File: src/rtl/maj_seq_eval.sv
// Time-multiplexed MAJ3 network evaluator: a loaded program of majority nodes
// is run one node per cycle on each accepted 7-bit input vector.
module maj_seq_eval #(
  parameter int NUM_IN    = 7,
  parameter int MAX_NODES = 16,
  parameter int SEL_W     = 5,
  parameter int LEN_W     = 5,
  localparam int AW       = $clog2(MAX_NODES),
  localparam int OP_W     = 1 + SEL_W,
  localparam int NODE_W   = 3 * OP_W
) (
  input  logic              clk,
  input  logic              rst,
  input  logic              cfg_we,
  input  logic [AW-1:0]     cfg_addr,
  input  logic [NODE_W-1:0] cfg_data,
  input  logic              cfg_len_we,
  input  logic [LEN_W-1:0]  cfg_len,
  input  logic              cfg_out_inv,
  input  logic              in_valid,
  output logic              in_ready,
  input  logic [NUM_IN-1:0] in_x,
  output logic              out_valid,
  input  logic              out_ready,
  output logic              out_y,
  output logic              busy,
  output logic              err
);

  typedef enum logic [1:0] {IDLE, EVAL, DONE} state_t;

  state_t                   state_q, state_d;
  logic [NODE_W-1:0]        prog_q [MAX_NODES];
  logic [MAX_NODES-1:0]     node_q;
  logic [NUM_IN-1:0]        x_q;
  logic [LEN_W-1:0]         len_q;
  logic                     inv_q;
  logic                     err_q;
  logic [AW-1:0]            j_q;
  logic                     y_q;

  logic                     idle, accept, last, bad_any, maj;
  logic [LEN_W-1:0]         len_wr, len_eff;
  logic                     inv_eff;
  logic [NODE_W-1:0]        cur;
  logic [2:0]               opnd, opbad;

  assign idle   = (state_q == IDLE);
  assign accept = idle && in_valid;
  assign len_wr = (cfg_len > LEN_W'(MAX_NODES)) ? LEN_W'(MAX_NODES) : cfg_len;
  // A length write coinciding with acceptance must steer this very vector.
  assign len_eff = (idle && cfg_len_we) ? len_wr : len_q;
  assign inv_eff = (idle && cfg_len_we) ? cfg_out_inv : inv_q;
  assign cur     = prog_q[j_q];
  assign last    = (LEN_W'(j_q) + 1'b1) == len_q;

  // Operand fetch: only strictly earlier nodes are legal; anything else reads 0 and flags err.
  always_comb begin
    opnd  = '0;
    opbad = '0;
    for (int o = 0; o < 3; o++) begin
      logic [SEL_W-1:0] sel;
      logic             v;
      sel = cur[o*OP_W +: SEL_W];
      v   = 1'b0;
      for (int i = 0; i < NUM_IN; i++)
        if (int'(sel) == i + 1) v = x_q[i];
      for (int k = 0; k < MAX_NODES; k++)
        if (int'(sel) == k + 1 + NUM_IN) begin
          if (k < int'(j_q)) v = node_q[k];
          else               opbad[o] = 1'b1;
        end
      if (int'(sel) >= 1 + NUM_IN + MAX_NODES) opbad[o] = 1'b1;
      opnd[o] = v ^ cur[o*OP_W + SEL_W];
    end
  end

  assign maj     = (opnd[2] & opnd[1]) | (opnd[2] & opnd[0]) | (opnd[1] & opnd[0]);
  assign bad_any = |opbad;

  always_ff @(posedge clk or posedge rst) begin
    if (rst) state_q <= IDLE;
    else     state_q <= state_d;
  end

  always_comb begin
    state_d = state_q;
    case (state_q)
      IDLE:    if (in_valid) state_d = (len_eff == '0) ? DONE : EVAL;
      EVAL:    if (last) state_d = DONE;
      DONE:    if (out_ready) state_d = IDLE;
      default: state_d = IDLE;
    endcase
  end

  always_comb begin
    in_ready  = idle;
    out_valid = (state_q == DONE);
    busy      = !idle;
    out_y     = y_q;
    err       = err_q;
  end

  always_ff @(posedge clk or posedge rst) begin
    if (rst) begin
      for (int n = 0; n < MAX_NODES; n++) prog_q[n] <= '0;
      node_q <= '0;
      x_q    <= '0;
      len_q  <= '0;
      inv_q  <= 1'b0;
      err_q  <= 1'b0;
      j_q    <= '0;
      y_q    <= 1'b0;
    end else begin
      if (idle && cfg_we) prog_q[cfg_addr] <= cfg_data;
      if (idle && cfg_len_we) begin
        len_q <= len_wr;
        inv_q <= cfg_out_inv;
      end
      if (accept) begin
        x_q <= in_x;
        j_q <= '0;
        if (len_eff == '0) y_q <= inv_eff;
      end
      if (state_q == EVAL) begin
        node_q[j_q] <= maj;
        if (bad_any) err_q <= 1'b1;
        if (last) y_q <= maj ^ inv_q;
        else      j_q <= j_q + 1'b1;
      end
    end
  end

endmodule
File: config.mk
export PLATFORM = ihp-sg13g2
export DESIGN_NAME = maj_seq_eval
export DESIGN_NICKNAME = d
export VERILOG_FILES = /design/src/rtl/maj_seq_eval.sv
export SDC_FILE = /design/constraint.sdc
export NUM_CORES = 1
export LEC_CHECK = 0
export BUFFER_PORTS_ARGS = -buffer_cell sg13g2_buf_2
export CORE_MARGIN = 18
export CORE_UTILIZATION = 55
export CTS_CLUSTER_SIZE = 8
export DETAILED_ROUTE_END_ITERATION = 10
export HOLD_SLACK_MARGIN = 0.12
export PLACE_DENSITY_LB_ADDON = 0.12
export SYNTH_ARGS = -nofsm -noshare
export SYNTH_HDL_FRONTEND = slang
export SYNTH_SLANG_ARGS = --single-unit
export TNS_END_PERCENT = 50
File: constraint.sdc
create_clock -name clk -period 14.55 [get_ports clk]
set_clock_uncertainty 0.05 [all_clocks]
set_input_delay 0.7275 -clock clk [delete_from_list [all_inputs] [get_ports clk]]
set_output_delay 0.7275 -clock clk [all_outputs]
set_load 0.01 [all_outputs]
==> run summary, run 1 <==
Remaining DRCs - 0
Pleak - 1700 nW
hold_ws - 0.235 ns
vias per cell - 7.53
number of global-route vias before repair - 12600
Setup Buffers After CTS - 0
Peak Freq - 0.279 GHz
clock latency on the worst-skew pair - 0.33 ns
relative slew slack - 64.6%
wire per inst - 41.5 um
Max Slew Vio Count - 0
Iter 0 DRT Violations - 680
total track usage - 10.9%
total vias in the final route - 11700
largest net degree at the start of global routing - 9
Synth Net Count - 1470
Worst Path Arrival - 3.74 ns
PwrDens - 113 nW/um^2
Hold Path Class - flip-flop to flip-flop
Synth Instances - 1429
Port Buffer Count - 45
average size of a mapped cell - 22.5 sq um
critical path required time - 14.71 ns
CTS Hold Buffers Added - 0
Crit Path Category - flip-flop to flip-flop
Yosys warning total - 1
measured slew at the worst slew-check pin - 0.886 ns
worst-path fanout max - 8
Top cell by count, worst path - buf_1
top_reg_cell synth - dfrbpq_1
CTS H-tree lvls - 3
total grt overflow - 0
status - finished, final reports clean
Setup TNS - 0 ns
slowest CP cell - dfrbpq_1
post_cts resized - 0
post-route cell area - 34400 sq um
core area - 57500 sq um
antenna cells - 0
first-pass GRT wire length - 96.1 mm
Setup crit end kind - flip-flop
Cell variety after synth - 39
pins over their fanout limit - 0
Post-Place Cells - 1501
Num CTS Buffers - 50
final hold viol count - 0
Die Y-Extent - 278 um
die footprint - 77200 sq um
Worst-path clk slew - 0.03 ns
synth-to-layout area growth - 6.86%
CTS tree - built
number of buffers and inverters on the critical path - 5
commonest non-fill, non-tap cell in the layout - mux2_1
remaining antenna violation count - 0
final setup fails - 0
Top delay family on crit path - buffers and inverters
minimum clock period - 3.59 ns
Max VDD drop - 0.00135 V
share of layout cells above drive strength 1 - 7.44%
area post-placement - 32000 sq um
Yosys reg bits - 324
Tap Cells - 0
post-DP HPWL - 48.6 mm
Clock Path Buffers - 3
CP startpoint kind - flip-flop
GPL Wtd Cong - 0.593
final period utilization - 24.7%
NumNets Final - 1594
Pre-antenna DRT Iters - 5
Die W - 278 um
I/O pin cnt - 46
Critical Path, Cell by Cell - buf_1, buf_1, buf_1, mux2_1, mux4_1, mux2_1, buf_1, mux4_1, and3_1, a21oi_1, nand4_1, xnor2_1, o21ai_1, nor2b_2, buf_1, mux2_1
clock root buffer - buf_8
Cell Area, Synth - 32200 sq um
Rows - 63
initial antenna violation count - 0
highest-count cells in the layout ignoring fill and taps - mux2_1 (392), dfrbpq_1 (324), buf_1 (198), mux4_1 (71), nor2_1 (56)
maxcap violations - 0
Sink Count - 324
crit-path max cell delay - 0.28 ns
fin cells - 1559
Initial Utilization - 56.0%
post-synthesis sequential area ratio - 49.3%
Routed WL - 64.6 mm
unrepaired setup endpoints after global routing - false
[cells in the mapped netlist, drive strengths merged, types with 8 or more instances]
cell type	number	share of area (%)
a21o	8	0.32
and2	28	0.79
a22oi	27	0.91
nor2	57	1.3
mux4	71	8.4
dfrbpq	324	49
buf	171	6.3
nor2b	23	0.67
nand3b	14	0.55
o21ai	45	1.3
inv	22	0.41
a21oi	27	0.76
nor4	9	0.30
nand3	33	0.93
nand2	54	1.2
nand2b	24	0.68
nor3	23	0.67
a221oi	15	0.68
or2	8	0.23
mux2	395	22
nand4	23	0.78
[worst paths after layout]
path                       cells after the start              from                       to  slack [ns]
max                                           16  j_q[1]$_DFF_PP0_   node_q[11]$_DFFE_PP0P_       10.96
min reg2reg                                    1   err$_DFFE_PP0P_          err$_DFFE_PP0P_        0.24
max reg2reg                                   16  j_q[1]$_DFF_PP0_   node_q[11]$_DFFE_PP0P_       10.96
max in group asynchronous                      9               rst   node_q[13]$_DFFE_PP0P_       12.22
min                                            1   err$_DFFE_PP0P_          err$_DFFE_PP0P_        0.24
min in group asynchronous                      2               rst  prog_q[153]$_DFFE_PP0P_        0.70
[registers in the layout (all words and copies together), names as in the netlist]
name,flops
prog_q,288
node_q,15
x_q,7
len_q,5
j_q,4
state_q,2
err,1
inv_q,1
out_y,1
[through the flow]
stage                     utilization (%)  power, mW  setup WS, ns
after floorplan                         -       2.93          8.10
after global placement               55.6       3.06         11.05
after detailed placement             55.6       3.07         11.02
after CTS                            59.8       3.86         11.01
after global routing                 59.8       4.03         10.78
final                                59.8       3.88         10.96
[final cells by class]
cell class,instances,area [sq um]
Timing Repair Buffer,243,1850
Clock buffer,57,2390
Fill cell,2702,23100
Clock inverter,1,10.9
Multi-Input combinational cell,912,14100
Inverter,22,131
Sequential cell,324,15900
[layer usage]
metal,share of wire [%],wire [um],track usage (%)
Metal2,49,31400,24.7
Metal3,48,31000,18.8
Metal4,3.4,2180,0.453
Metal5,0.12,78,0
[kinds of logic after synthesis]
group                  after synthesis  share of synthesized area (%)
flip-flops                         324                           49.3
AND/OR/NAND/NOR                    319                           9.08
XOR/XNOR                             5                          0.226
AO/OA/AOI/OAI                      122                           3.93
buffers and inverters              193                           6.74
multiplexers                       466                           30.7
[where the power goes]
| part | switching (mW) | internal, mW |
|---|---|---|
| registers | 0.158 | 1.75 |
| clock network | 0.269 | 0.522 |
| logic | 0.564 | 0.612 |
No activity file was read; power rests on OpenSTA's default activity.
==> inputs of run 2 (changes only) <==
Clock period 14.55 ns to 3.7 ns, I/O delays scaled along.
==> run summary, run 2 (synthesized netlist as in run 1, its figures left out) <==
status - finished, final reports clean
fin cells - 1611
GPL Wtd Cong - 0.563
R2R cell count - 15
Tap Cells - 0
wire per inst - 40.8 um
CP startpoint kind - flip-flop
antenna cells - 0
Reg-to-Reg Start - j_q[3]$_DFF_PP0_
total grt overflow - 0
CTS H-tree lvls - 3
Initial Utilization - 56.0%
critical path capture point - node_q[3]$_DFFE_PP0P_
CTS tree - built
Crit. Startpoint - j_q[3]$_DFF_PP0_
initial antenna violation count - 0
clock latency on the worst-skew pair - 0.33 ns
NumNets Final - 1646
Critical Path, Cell by Cell - buf_1, buf_1, mux2_1, mux4_1, mux2_1, buf_1, mux2_1, a22oi_1, or3_1, nand4_1, xnor2_1, o21ai_1, nor2b_2, buf_1, mux2_1
Peak Freq - 0.312 GHz
maxcap violations - 0
largest net degree at the start of global routing - 9
Iter 0 DRT Violations - 722
relative slew slack - 64.4%
Die W - 278 um
Crit path depth - 15
Fill cells - 2671
Routed WL - 65.7 mm
worst reg2reg setup slack - 0.49 ns
overall power - 15.3 mW
Crit Path Category - flip-flop to flip-flop
Setup TNS - 0 ns
min-delay src - cfg_data[17]
highest-count cells in the layout ignoring fill and taps - mux2_1 (392), dfrbpq_1 (324), buf_1 (193), mux4_1 (71), buf_2 (61)
Rows - 63
Sink Count - 324
post-DP HPWL - 49.3 mm
Pre-antenna DRT Iters - 4
PwrDens - 435 nW/um^2
Top delay family on crit path - multiplexers
measured slew at the worst slew-check pin - 0.892 ns
unrepaired setup endpoints after global routing - false
vias per cell - 7.38
Top reg by flops - prog_q
final period utilization - 86.7%
Port Buffer Count - 45
Worst-path clk slew - 0.03 ns
worst-path fanout max - 8
Max VDD drop - 0.00649 V
Remaining DRCs - 0
Largest regs - prog_q: 288 flops, node_q: 15 flops, x_q: 7 flops
Hold Path Class - input pin to flip-flop
Post-Place Cells - 1513
share of layout cells above drive strength 1 - 8.32%
core area - 57500 sq um
slowest CP cell - dfrbpq_1
Clock Path Buffers - 3
flip-flop count of the largest register after layout - 288
final hold viol count - 0
clock root buffer - buf_8
crit-path max cell delay - 0.32 ns
die footprint - 77200 sq um
Pleak - 1660 nW
minimum clock period - 3.21 ns
first-pass GRT wire length - 97.4 mm
RR Endpoint - node_q[3]$_DFFE_PP0P_
Setup crit end kind - flip-flop
critical path required time - 3.86 ns
commonest non-fill, non-tap cell in the layout - mux2_1
remaining antenna violation count - 0
post_cts resized - 0
number of global-route vias before repair - 12700
pins over their fanout limit - 0
total vias in the final route - 11900
Worst Path Arrival - 3.37 ns
Num CTS Buffers - 50
final setup fails - 0
I/O pin cnt - 46
total track usage - 11.1%
number of buffers and inverters on the critical path - 4
hold_ws - 0.198 ns
synth-to-layout area growth - 9.27%
Max Slew Vio Count - 0
Die Y-Extent - 278 um
## run 2: cell count changes in the layout (fill, tap and decap cells not counted), sizes merged
cell	previous run	this run
buf	300	312
dlygate4sd3	0	40
## run 2: cell type report
cell class / instances / area [sq um] / share of cell area [%]
multi-input combinational: 912 / 14100 / 40.2
clock buffer: 57 / 2390 / 6.79
sequential: 324 / 15900 / 45.1
inverter: 22 / 132 / 0.377
clock inverter: 1 / 10.9 / 0.0310
timing repair buffer: 295 / 2620 / 7.46
## run 2: what timing repair did
item,4_1_cts,5_1_grt
hold endpoints to repair,61,1
setup buffers,0,0
hold buffers,39,1
## run 2: worst min-delay path, stage by stage
cell and delay (ns):
buf_2 0.07, buf_1 0.14, mux2_1 0.13
## run 2: how the worst min path moves through the flow
stage / endpoint / slack [ns] / depth (start not counted)
after floorplan: len_q[3]$_DFF_PP0_ / 0.24 / 2
after global placement: err$_DFFE_PP0P_ / 0.23 / 1
after detailed placement: err$_DFFE_PP0P_ / 0.24 / 1
after CTS: inv_q$_DFF_PP0_ / 0.12 / 3
after global routing: prog_q[269]$_DFFE_PP0P_ / 0.17 / 3
final: prog_q[71]$_DFFE_PP0P_ / 0.20 / 3
## run 2: through the flow
step	worst slack (ns)	instance area [sq um]	utilization, %
after floorplan	0.501	32200	-
after global placement	0.578	32100	55.9
after detailed placement	0.530	32100	55.9
after CTS	0.534	35200	61.1
after global routing	0.308	35200	61.2
final	0.494	35200	61.2
## run 2: routing by layer
layer,track usage (%),routed length (um),up-vias,part of all wire (%)
Metal1,-,-,5863,-
Metal2,25.3,31900,5725,49
Metal3,19.1,31400,290,48
Metal4,0.465,2370,4,3.6
Metal5,0,28,-,0.043
## run 2: power breakdown
part | internal, mW | switching (mW) | total, mW
registers | 6.88 | 0.649 | 7.53
clock network | 2.05 | 1.06 | 3.11
logic | 2.45 | 2.20 | 4.65
total | 11.4 | 3.90 | 15.3
